File: src/rtl/shift_unit_pkg.sv
// Shared types and helpers for the multi-cycle shift/rotate engine.
// Op encodings, FSM state encoding and shift-amount width helper.
package shift_pkg;

  typedef enum logic [2:0] {
    SHR  = 3'd0,
    SHRA = 3'd1,
    SHL  = 3'd2,
    ROR  = 3'd3,
    ROL  = 3'd4
  } shift_op_t;

  typedef enum logic [1:0] {
    IDLE  = 2'd0,
    SHIFT = 2'd1,
    DONE  = 2'd2
  } state_t;

  function automatic int unsigned shamt_w(input int unsigned width);
    return $clog2(width);
  endfunction

  // Codes 5-7 are reserved and pass the operand through untouched.
  function automatic logic is_shift_op(input logic [2:0] op);
    return op <= 3'(ROL);
  endfunction

endpackage

File: src/rtl/shift_step.sv
// Combinational single-step shifter: shifts value by amt according to op.
// Reserved op codes return value unchanged.
module shift_step
  import shift_pkg::*;
#(
  parameter int unsigned WIDTH = 32,
  parameter int unsigned SW    = shamt_w(WIDTH)
) (
  input  logic [2:0]       op,
  input  logic [WIDTH-1:0] value,
  input  logic [SW:0]      amt,
  output logic [WIDTH-1:0] result_c
);

  localparam int unsigned AW = SW + 1;

  logic [AW-1:0] inv_amt_c;

  // Complement distance for rotates; amt==0 yields WIDTH, which shifts to zero.
  assign inv_amt_c = AW'(WIDTH) - amt;

  always_comb begin
    result_c = value;
    case (op)
      SHR:     result_c = value >> amt;
      SHRA:    result_c = WIDTH'($signed(value) >>> amt);
      SHL:     result_c = value << amt;
      ROR:     result_c = (value >> amt) | (value << inv_amt_c);
      ROL:     result_c = (value << amt) | (value >> inv_amt_c);
      default: result_c = value;
    endcase
  end

endmodule

File: src/rtl/shift_unit.sv
// Multi-cycle shift/rotate engine with start/done handshake.
// Define SHIFT_UNIT_BARREL_EN for a single-cycle barrel shifter instead of iteration.
module shift_unit
  import shift_pkg::*;
#(
  parameter int unsigned WIDTH = 32,
  parameter int unsigned STEP  = 1
) (
  input  logic             clock,
  input  logic             clear_n,
  input  logic             start,
  input  logic [2:0]       op,
  input  logic [WIDTH-1:0] operand,
  input  logic [WIDTH-1:0] amount,
  output logic             busy,
  output logic             done,
  output logic [WIDTH-1:0] result,
  output logic             zero
);

  localparam int unsigned SW = shamt_w(WIDTH);
  localparam int unsigned AW = SW + 1;
  localparam logic [AW-1:0] STEP_AMT = AW'(STEP);

  state_t           state, state_d;
  logic [WIDTH-1:0] acc, acc_d;
  logic [2:0]       op_q, op_d;
  logic [SW-1:0]    cnt, cnt_d;

  logic [WIDTH-1:0] load_val_c;
  logic [SW-1:0]    load_cnt_c;
  logic [WIDTH-1:0] step_val_c;
  logic [AW-1:0]    step_amt_c;
  logic             unused_c;

  // Only the count modulo WIDTH matters.
  assign unused_c = &{1'b0, amount[WIDTH-1:SW]};

`ifdef SHIFT_UNIT_BARREL_EN
  logic [WIDTH-1:0] stage_c [SW+1];

  // log2(WIDTH) cascaded stages shifting by 1,2,4,... selected by amount bits.
  assign stage_c[0] = operand;
  for (genvar k = 0; k < SW; k++) begin : g_barrel
    logic [AW-1:0] k_amt_c;
    assign k_amt_c = amount[k] ? AW'(2 ** k) : '0;
    shift_step #(.WIDTH(WIDTH), .SW(SW)) u_stage (
      .op       (op),
      .value    (stage_c[k]),
      .amt      (k_amt_c),
      .result_c (stage_c[k+1])
    );
  end

  assign load_val_c = stage_c[SW];
  assign load_cnt_c = '0;
`else
  assign load_val_c = operand;
  assign load_cnt_c = is_shift_op(op) ? amount[SW-1:0] : '0;
`endif

  // Per-iteration distance is min(STEP, cnt).
  assign step_amt_c = ({1'b0, cnt} < STEP_AMT) ? {1'b0, cnt} : STEP_AMT;

  shift_step #(.WIDTH(WIDTH), .SW(SW)) u_step (
    .op       (op_q),
    .value    (acc),
    .amt      (step_amt_c),
    .result_c (step_val_c)
  );

  always_comb begin
    state_d = state;
    acc_d   = acc;
    op_d    = op_q;
    cnt_d   = cnt;
    case (state)
      IDLE: begin
        if (start) begin
          acc_d   = load_val_c;
          op_d    = op;
          cnt_d   = load_cnt_c;
          state_d = (load_cnt_c == '0) ? DONE : SHIFT;
        end
      end
      SHIFT: begin
        acc_d = step_val_c;
        cnt_d = cnt - step_amt_c[SW-1:0];
        if (cnt_d == '0) state_d = DONE;
      end
      DONE:    state_d = IDLE;
      default: state_d = IDLE;
    endcase
  end

  always_ff @(posedge clock or negedge clear_n) begin
    if (!clear_n) begin
      state <= IDLE;
      acc   <= '0;
      op_q  <= '0;
      cnt   <= '0;
    end else begin
      state <= state_d;
      acc   <= acc_d;
      op_q  <= op_d;
      cnt   <= cnt_d;
    end
  end

  // Result is captured on the edge entering DONE so it is valid alongside done.
  always_ff @(posedge clock or negedge clear_n) begin
    if (!clear_n) begin
      busy   <= 1'b0;
      done   <= 1'b0;
      result <= '0;
      zero   <= 1'b0;
    end else begin
      busy <= (state_d != IDLE);
      done <= (state_d == DONE);
      if (state_d == DONE) begin
        result <= acc_d;
        zero   <= (acc_d == '0);
      end
    end
  end

endmodule

File: config.mk
export PLATFORM = asap7
export DESIGN_NAME = shift_unit
export DESIGN_NICKNAME = d
export VERILOG_FILES = /design/src/rtl/shift_unit_pkg.sv /design/src/rtl/shift_step.sv /design/src/rtl/shift_unit.sv
export SDC_FILE = /design/constraint.sdc
export NUM_CORES = 1
export LEC_CHECK = 0
export ABC_AREA = 1
export BUFFER_PORTS_ARGS = -buffer_cell BUFx3_ASAP7_75t_R
export CORE_MARGIN = 2
export CORE_UTILIZATION = 44
export CORNER = WC
export CTS_CLUSTER_DIAMETER = 40
export DETAILED_ROUTE_END_ITERATION = 8
export GPL_TIMING_DRIVEN = 0
export PLACE_DENSITY = 0.72
export SETUP_SLACK_MARGIN = 2.0
export SYNTH_ARGS = -nofsm -noshare
export SYNTH_HDL_FRONTEND = slang
export SYNTH_SLANG_ARGS = --single-unit
File: constraint.sdc
# times in ps, capacitances in fF
create_clock -name clock -period 490 [get_ports clock]
set_clock_uncertainty 5 [all_clocks]
set_input_delay 0 -clock clock [delete_from_list [all_inputs] [get_ports clock]]
set_output_delay 0 -clock clock [all_outputs]
set_load 1 [all_outputs]
==> results.py, run 1 <==
metrics = {
    "detailed_routing": {
        "avgViaCountPerCell": 6.25,
        "finalWirelength_um": 1840,
        "route.detailed.drc": 0,
        "wl_per_cell_um": 1.91,
        "initialDrtViolationCount": 75,
        "drtPass1Iterations": 3,
        "ant_nets": 0,
        "num_vias": 6007,
    },
    "sta": {
        "min_period_ps": 511,
        "worstMarginPinSlew_ps": 87.7,
        "tns_ps": -20.8,
        "finalSetupViolations": 1,
        "setup_ws_ps": -20.8,
        "report.final.slew_viol_count": 0,
        "rsz0062_at_grt": "yes",
        "worst_hold_slack_ps": 5.26,
        "hold_violations": 0,
        "fmax_mhz": 1960,
        "fin_crit_sh": 1.04,
        "maxSlewHeadroom": 0.726,
    },
    "clocking": {
        "htree_levels": 3,
        "cts_buffer_depth": 2,
        "tritoncts": "done",
        "clock_sinks": 76,
        "clk_latency_ps": 95,
        "cts_buffers": 9,
        "path_clk_slew_ps": 35,
        "root_buffer": "BUFx4",
    },
    "yosys": {
        "synthTopCellsByArea": "DFFASRHQNx1, NOR2x1, NAND2x1",
        "synth-async-reset-ratio": 1.00,
        "synthAdderAreaFrac": 0,
        "avgSynthCellArea_um2": 0.125,
        "synthCells": 572,
        "yosysSeqAreaShare": 0.402,
        "yosysMostFrequentCell": "INVx1",
        "yosys.area_share.xor_xnor": 0,
        "synth-compound-area-share": 0.219,
        "yosys.area_share.simple": 0.282,
        "yosysWarnings": 1,
        "synth_top_area_cell": "DFFASRHQNx1",
        "synth_commonest_cells": "INVx1, DFFASRHQNx1, NOR2x1",
        "syn_area_um2": 71.7,
        "synth_comb_area_leader": "simple AND/OR/NAND/NOR gates",
        "synth-seq-cells": 76,
        "synth_ff_type": "DFFASRHQNx1",
        "yosys.area.top_type_share": 0.402,
        "synth_cell_types": 27,
    },
    "global_route": {
        "grt_max_degree": 40,
        "grtUsageTotal": 0.0792,
        "grt_pass1_wl_um": 2880,
        "grt_pass1_vias": 5719,
        "overflow": 0,
    },
    "worst_setup_path": {
        "worstPathRequired_ps": 552,
        "cp-start-kind": "flop",
        "r2r_cells": 13,
        "crit_path_cell_trace": "BUFx3 > NAND2x2 > NOR2x2 > AOI21x1 > OAI21x1 > BUFx6f > BUFx12f > AO21x1 > NOR2x1 > NAND2x1 > NOR2x1 > NAND3x1 > OAI21x1",
        "crit_slowest_cell": "DFFASRHQNx1",
        "crit_arrival_ps": 573,
        "crit_path_end_kind": "flop",
        "worstSetupPathType": "flop to flop",
        "slowest_delay_ps": 103,
        "crit_fanout": 8,
    },
    "power_and_ir_drop": {
        "pwr-share-seq": 0.213,
        "p_comb_frac": 0.692,
        "clockPowerShare": 0.094,
        "switchingPower_mw": 0.537,
        "ir_worst_vdd_mv": 3.68,
        "finalPower_mw": 1.17,
        "leakagePower_nw": 1050,
        "swShare": 0.460,
        "power_density_nw_per_um2": 11800,
        "p_int_mw": 0.630,
    },
    "placed_design": {
        "hpwl_um": 1320,
        "dp_slack_ps": -102,
        "buffer_ports.inserted": 77,
        "dp.cells": 818,
        "place.gp.congestion": 0.565,
    },
    "cells_and_area": {
        "areaGrowthSynthToFinish_pct": 37.9,
        "drive_above_1_share": 0.380,
        "layout.nets": 934,
        "finalNonFillerCells": 961,
        "fillCellCount": 818,
        "n_antenna_cell": 0,
    },
    "flow_run": {
        "cap_violations": 0,
    },
    "worst_hold_path": {
        "hp-class": "input port to flop",
        "whs_path_depth": 6,
    },
    "die": {
        "initial_core_util": 0.455,
        "num_rows": 46,
        "core-area_um2": 158,
        "die_y_um": 16.8,
        "dieArea_um2": 281,
        "die_x_um": 16.8,
        "num_io_pins": 105,
    },
    "status": {
        "violations": "negative setup slack",
        "status": "finished, violations left",
    },
}
-- final timing paths --
kind                            from    endpoint  slack [ps]
setup reg to reg              cnt[2]        zero         -21
hold / removal             amount[0]      cnt[0]           5
hold reg to reg            result[0]   result[0]          83
max in group asynchronous    clear_n     acc[20]         371
setup / recovery              cnt[2]        zero         -21
min in group asynchronous    clear_n  result[29]          15
-- cell type report --
class / instances / area [um2] / share of cell area
clock inverter: 1 / 0.102 / 0.00103
buffer: 25 / 2.77 / 0.0280
inverter: 107 / 4.80 / 0.0485
sequential: 76 / 28.8 / 0.291
multi-input combinational: 363 / 37.0 / 0.374
clock buffer: 15 / 1.95 / 0.0197
tie: 76 / 3.32 / 0.0336
timing repair buffer: 206 / 17.5 / 0.177
tap: 92 / 2.68 / 0.0271
-- layer usage --
layer,share of wire,track usage,wire length (um)
M3,0.49,0.161,903
M2,0.36,0.173,669
M6,0,0,0
M4,0.10,0.0247,184
M5,0.044,0.0266,80
M7,0,0,0
-- registers in the layout, summed over array words and instances (netlist names) --
signal,count
acc,32
result,32
cnt,5
op_q,3
busy,1
done,1
state,1
zero,1
-- critical path: cells and delay by family (launching register included) --
| kind | cells | cell delay [ps] |
|---|---|---|
| compound gates | 4 | 122 |
| buf+inv | 3 | 117 |
| flops | 1 | 103 |
| simple gates | 6 | 132 |
-- power groups by stage --
stage / logic, mW / registers, mW / clock network, mW
final: 0.809 / 0.249 / 0.110
after global routing: 0.843 / 0.252 / 0.116
after CTS: 0.771 / 0.248 / 0.111
after detailed placement: 0.651 / 0.258 / 0
after global placement: 0.644 / 0.257 / 0
after floorplan: 0.532 / 0.252 / 0
-- through the flow --
stage | instance area (um2) | util
final | 98.9 | 0.628
after floorplan | 75.2 | -
after detailed placement | 85.2 | 0.541
after CTS | 97.5 | 0.618
after global routing | 98.9 | 0.628
after global placement | 84.6 | 0.537
-- layout by cell type (no fill, tap or decap), drive strengths merged --
master | synthesis | routed
OR3 | 4 | 4
AND3 | 11 | 11
AO32 | 3 | 3
OAI22 | 4 | 4
NOR2 | 78 | 78
AND4 | 1 | 1
OAI21 | 32 | 32
BUF | 25 | 246
AO21 | 55 | 55
AND5 | 1 | 1
AND2 | 48 | 48
NAND3 | 5 | 5
TIEHI | 1 | 76
AOI21 | 41 | 41
NAND2 | 66 | 66
AOI22 | 4 | 4
NOR3 | 3 | 3
AO22 | 5 | 5
OA21 | 2 | 2
DFFASRHQN | 76 | 76
INV | 107 | 108
-- logic make-up after synthesis --
logic type,after synthesis
other,1
AOI/OAI and AO/OA,146
DFF,76
buffers and inverters,132
and+or+nand+nor,217
-- what timing repair did --
action,4_1_cts,5_1_grt
setup endpoints to repair,41,30
hold buffers,71,0
pin swaps,16,16
endpoints found under the hold margin,129,0
setup buffers,45,9
cloned,2,0
gates resized for setup,31,20
Power figures use the tool's default switching activity.
==> run 2, diff against run 1 <==
- CORE_ASPECT_RATIO: unset -> 0.75
==> results.py, run 2 (synthesized netlist as in run 1, its figures left out) <==
metrics = {
    "worst_setup_path": {
        "worstPathRequired_ps": 553,
        "r2r_end": "zero",
        "crit_path_end_kind": "flop",
        "r2r_slack_ps": -10,
        "cp-start-kind": "flop",
        "r2r_start": "cnt[2]",
        "r2r_cells": 13,
        "crit_arrival_ps": 563,
        "worstSetupPathType": "flop to flop",
        "crit_fanout": 5,
        "critPathCapture": "zero",
        "startpoint": "cnt[2]",
    },
    "detailed_routing": {
        "finalWirelength_um": 1820,
        "initialDrtViolationCount": 105,
        "wl_per_cell_um": 1.92,
        "num_vias": 5922,
        "drtPass1Iterations": 4,
        "avgViaCountPerCell": 6.25,
        "routed-wl-m4_um": 190,
        "wl_m3_um": 856,
        "route.detailed.drc": 0,
        "ant_nets": 0,
        "wl_m2_um": 703,
    },
    "cells_and_area": {
        "drive_above_1_share": 0.372,
        "n_antenna_cell": 0,
        "layout_common_cells": "BUFx2, INVx1, BUFx3",
        "layout.nets": 933,
        "finalNonFillerCells": 948,
        "final_common_cell": "BUFx2",
        "areaGrowthSynthToFinish_pct": 35.8,
        "reg_top3": "acc (32), result (32), cnt (5)",
        "fin_area_um2": 97.5,
    },
    "global_route": {
        "grt_pass1_vias": 5541,
        "overflow": 0,
        "grt_max_degree": 38,
        "grt_pass1_wl_um": 2860,
        "grtUsageTotal": 0.0786,
    },
    "sta": {
        "worst_hold_slack_ps": 5.01,
        "finalSetupViolations": 1,
        "maxSlewHeadroom": 0.700,
        "setup_ws_ps": -10.1,
        "report.final.slew_viol_count": 0,
        "min_period_ps": 500,
        "worstMarginPinSlew_ps": 96.0,
        "rsz0062_at_grt": "yes",
        "fmax_mhz": 2000,
        "fin_crit_sh": 1.02,
        "hold_violations": 0,
    },
    "placed_design": {
        "dp.cells": 806,
        "place.gp.congestion": 0.581,
        "place_area_um2": 84.9,
        "buffer_ports.inserted": 77,
        "dp_slack_ps": -90.9,
        "hpwl_um": 1330,
    },
    "clocking": {
        "clock_sinks": 76,
        "cts_buffer_depth": 2,
        "tritoncts": "done",
        "htree_levels": 3,
        "path_clk_slew_ps": 35,
        "root_buffer": "BUFx4",
        "cts_buffers": 9,
        "clk_latency_ps": 95,
    },
    "status": {
        "violations": "negative setup slack",
        "status": "finished, violations left",
    },
    "worst_hold_path": {
        "hp-class": "input port to flop",
        "whs_path_depth": 5,
    },
    "power_and_ir_drop": {
        "power_density_nw_per_um2": 11500,
        "ir_worst_vdd_mv": 3.84,
        "leakagePower_nw": 1020,
    },
    "flow_run": {
        "cap_violations": 0,
    },
    "die": {
        "die_x_um": 18.7,
        "die_y_um": 15.1,
        "core-area_um2": 159,
        "num_io_pins": 105,
        "num_rows": 40,
        "initial_core_util": 0.452,
        "dieArea_um2": 282,
    },
}
## run 2: worst max-delay path, stage by stage, from the launching register on
cell and delay [ps]:
DFFASRHQNx1 111, NAND2x1 46, NOR2x2 31, AOI21x1 42, OAI21x1 25, BUFx6f 37, BUFx2 32, NAND2x1 23
NAND2x2 21, NOR2x2 23, NAND2x1 18, NOR2x1 20, NAND3x1 18, OAI21x1 18
## run 2: report_power, final
part           internal (mW)  switching [mW]  total, mW
Clock                 0.0493          0.0507      0.100
Combinational          0.329           0.436      0.766
Sequential             0.216          0.0345      0.250
Total                  0.594           0.521       1.12
## run 2: metrics by stage
| stage | setup TNS (ps) | util | total power [mW] |
|---|---|---|---|
| floorplan | -25.0 | - | 0.784 |
| global placement | -2036 | 0.531 | 0.900 |
| global route | -36.2 | 0.614 | 1.16 |
| CTS | -4.97 | 0.602 | 1.08 |
| finish | -10.1 | 0.614 | 1.12 |
| detailed placement | -2267 | 0.535 | 0.908 |
## run 2: worst min path at each step
stage | from | endpoint
floorplan | clear_n | acc[0]
global placement | op[0] | op_q[0]
detailed placement | clear_n | busy
CTS | op[2] | cnt[0]
global route | start | acc[4]
finish | start | acc[4]
## run 2: per-layer routing
layer,part of all wire,global-route usage,vias up
M4,0.10,0.0246,66
M7,0,0,-
M6,0,0,0
M2,0.39,0.185,3191
M1,-,-,2284
M3,0.47,0.153,381
M5,0.036,0.0209,0
## run 2: layout make-up
class | instances | area [um2]
Tie cell | 76 | 3.32
Buffer | 25 | 2.87
Inverter | 107 | 4.80
Tap cell | 80 | 2.33
Clock inverter | 2 | 0.175
Multi-Input combinational cell | 363 | 36.6
Sequential cell | 76 | 28.8
Fill cell | 859 | 61.2
Timing Repair Buffer | 205 | 16.9
Clock buffer | 14 | 1.65
## run 2: what timing repair did
action | 4_1_cts | 5_1_grt
hold buffers | 78 | 0
pin swaps | 11 | 15
hold endpoints to repair | 135 | 0
endpoints found under the setup margin | 40 | 30
setup buffers | 25 | 22
resized for setup | 25 | 13
gates cloned | 1 | 0
==> run 3, diff against run 2 <==
- CORE_ASPECT_RATIO: 0.75 -> 0.6
==> results.py, run 3 (synthesized netlist as in run 1, its figures left out) <==
metrics = {
    "sta": {
        "worstMarginPinSlew_ps": 168,
        "maxSlewHeadroom": 0.474,
        "finalSetupViolations": 1,
        "min_period_ps": 505,
        "rsz0062_at_grt": "yes",
        "hold_violations": 0,
        "fin_crit_sh": 1.03,
        "report.final.slew_viol_count": 0,
        "fmax_mhz": 1980,
        "setup_ws_ps": -14.9,
        "tns_ps": -14.9,
    },
    "worst_setup_path": {
        "worstPathRequired_ps": 553,
        "crit_fanout": 4,
        "cp-start-kind": "flop",
        "slowest_delay_ps": 119,
        "worstSetupPathType": "flop to flop",
        "crit_arrival_ps": 568,
        "crit_slowest_cell": "DFFASRHQNx1",
        "crit_path_end_kind": "flop",
        "crit_path_cell_trace": "NAND2x1 > NOR2x2 > AOI21x1 > OAI21x1 > BUFx3 > NAND2x1 > NAND2x1 > NOR2x1 > NAND2x1 > NOR2x1 > NAND3x1 > OAI21x1",
        "worst_path_most_repeated_cell": "NAND2x1",
    },
    "cells_and_area": {
        "layout.nets": 918,
        "fin_area_um2": 95.7,
        "final_common_cell": "BUFx2",
        "multi_input_area_um2": 36.6,
        "drive_above_1_share": 0.359,
        "layout_common_cells": "BUFx2, INVx1, BUFx3",
        "fillCellCount": 830,
        "reg_top3": "acc (32), result (32), cnt (5)",
        "seq_area_um2": 28.8,
        "n_antenna_cell": 0,
        "areaGrowthSynthToFinish_pct": 33.4,
    },
    "clocking": {
        "path_clk_slew_ps": 40,
        "root_buffer": "BUFx4",
        "cts_buffers": 9,
        "cts_buffer_depth": 2,
        "clock_sinks": 76,
        "tritoncts": "done",
        "clk_latency_ps": 96,
        "htree_levels": 3,
    },
    "detailed_routing": {
        "avgViaCountPerCell": 6.47,
        "initialDrtViolationCount": 128,
        "route.detailed.drc": 0,
        "finalWirelength_um": 1860,
        "wl_per_cell_um": 2.02,
        "ant_nets": 0,
        "drtPass1Iterations": 4,
        "num_vias": 5976,
    },
    "power_and_ir_drop": {
        "power_density_nw_per_um2": 11500,
        "ir_worst_vdd_mv": 5.11,
        "leakagePower_nw": 1000,
    },
    "status": {
        "status": "finished, violations left",
        "violations": "negative setup slack",
    },
    "die": {
        "dieArea_um2": 285,
        "die_x_um": 20.5,
        "num_rows": 36,
        "core-area_um2": 160,
        "initial_core_util": 0.450,
        "num_io_pins": 105,
        "die_y_um": 13.9,
    },
    "placed_design": {
        "buffer_ports.inserted": 77,
        "place_area_um2": 84.7,
        "place.gp.congestion": 0.585,
        "hpwl_um": 1390,
    },
    "worst_hold_path": {
        "hp-class": "input port to flop",
    },
    "global_route": {
        "grt_pass1_vias": 5603,
        "grt_pass1_wl_um": 2910,
        "grt_max_degree": 31,
        "grtUsageTotal": 0.0794,
        "overflow": 0,
    },
    "flow_run": {
        "cap_violations": 0,
    },
}
## run 3: cell count changes in the layout (fill, tap and decap cells not counted)
| cell | previous run | this run |
|---|---|---|
| BUFx2 | 122 | 108 |
| BUFx3 | 90 | 87 |
| INVx4 | 0 | 2 |
| BUFx10 | 2 | 1 |
| BUFx12f | 1 | 0 |
| BUFx6f | 11 | 12 |
| BUFx8 | 1 | 0 |
| INVx1 | 100 | 101 |
| INVx2 | 6 | 5 |
| INVx3 | 2 | 3 |
| INVx5 | 1 | 0 |
| INVx6 | 0 | 1 |
## run 3: stage by stage
step	util	power, mW	setup slack (ps)	hold WS, ps	cells
4_1_cts	0.596	1.09	-9.12	1.52	920
6_report	0.600	1.10	-14.9	2.28	924
5_1_grt	0.600	1.14	-34.5	0.543	924
3_3_place_gp	0.526	0.901	-88.4	32.3	796
3_5_place_dp	0.531	0.912	-97.7	16.9	798
2_1_floorplan	-	0.784	-25.0	-33.2	647
## run 3: power by group
part | switching [mW] | internal, mW | leakage (nW)
logic | 0.437 | 0.319 | 809
clock network | 0.0544 | 0.0368 | 26.2
registers | 0.0348 | 0.215 | 165
## run 3: metal layers
layer  vias to the layer above  track usage  part of all wire  routed length, um
M6                           0            0                 0                  0
M5                           2       0.0185             0.033                 61
M1                        2253            -                 -                  -
M7                           -            0                 0                  0
M3                         452        0.142              0.44                811
M2                        3209        0.200              0.39                729
M4                          60       0.0303              0.14                259
## run 3: path summary, 6_finish.rpt
path | from | endpoint | depth (start not counted) | slack (ps)
max in group asynchronous | clear_n | acc[13] | 6 | 334
min in group asynchronous | clear_n | result[3] | 5 | 17
hold / removal | start | acc[3] | 5 | 2
setup reg to reg | cnt[1] | zero | 12 | -15
setup / recovery | cnt[1] | zero | 12 | -15
hold reg to reg | result[0] | result[0] | 1 | 82
## run 3: critical path: cells and delay by family, from the launching register on
kind,cells,cell delay (ps)
buf+inv,1,51
flops,1,119
compound gates,3,101
simple gates,8,196
## run 3: what timing repair did
item                                   4_1_cts  5_1_grt
endpoints found under the hold margin      127        0
setup endpoints to repair                   42       30
hold buffers                                71        0
pin swaps                                   24        8
resized for setup                           30        9
setup buffers                               36        4
## run 3: final cells by class
cell class                      count  area share
Clock buffer                       10      0.0117
Timing Repair Buffer              190       0.165
Tie cell                           76      0.0347
Multi-Input combinational cell    363       0.382
Buffer                             25      0.0293
Tap cell                           72      0.0219
Sequential cell                    76       0.301
Clock inverter                      5     0.00457
Inverter                          107      0.0500
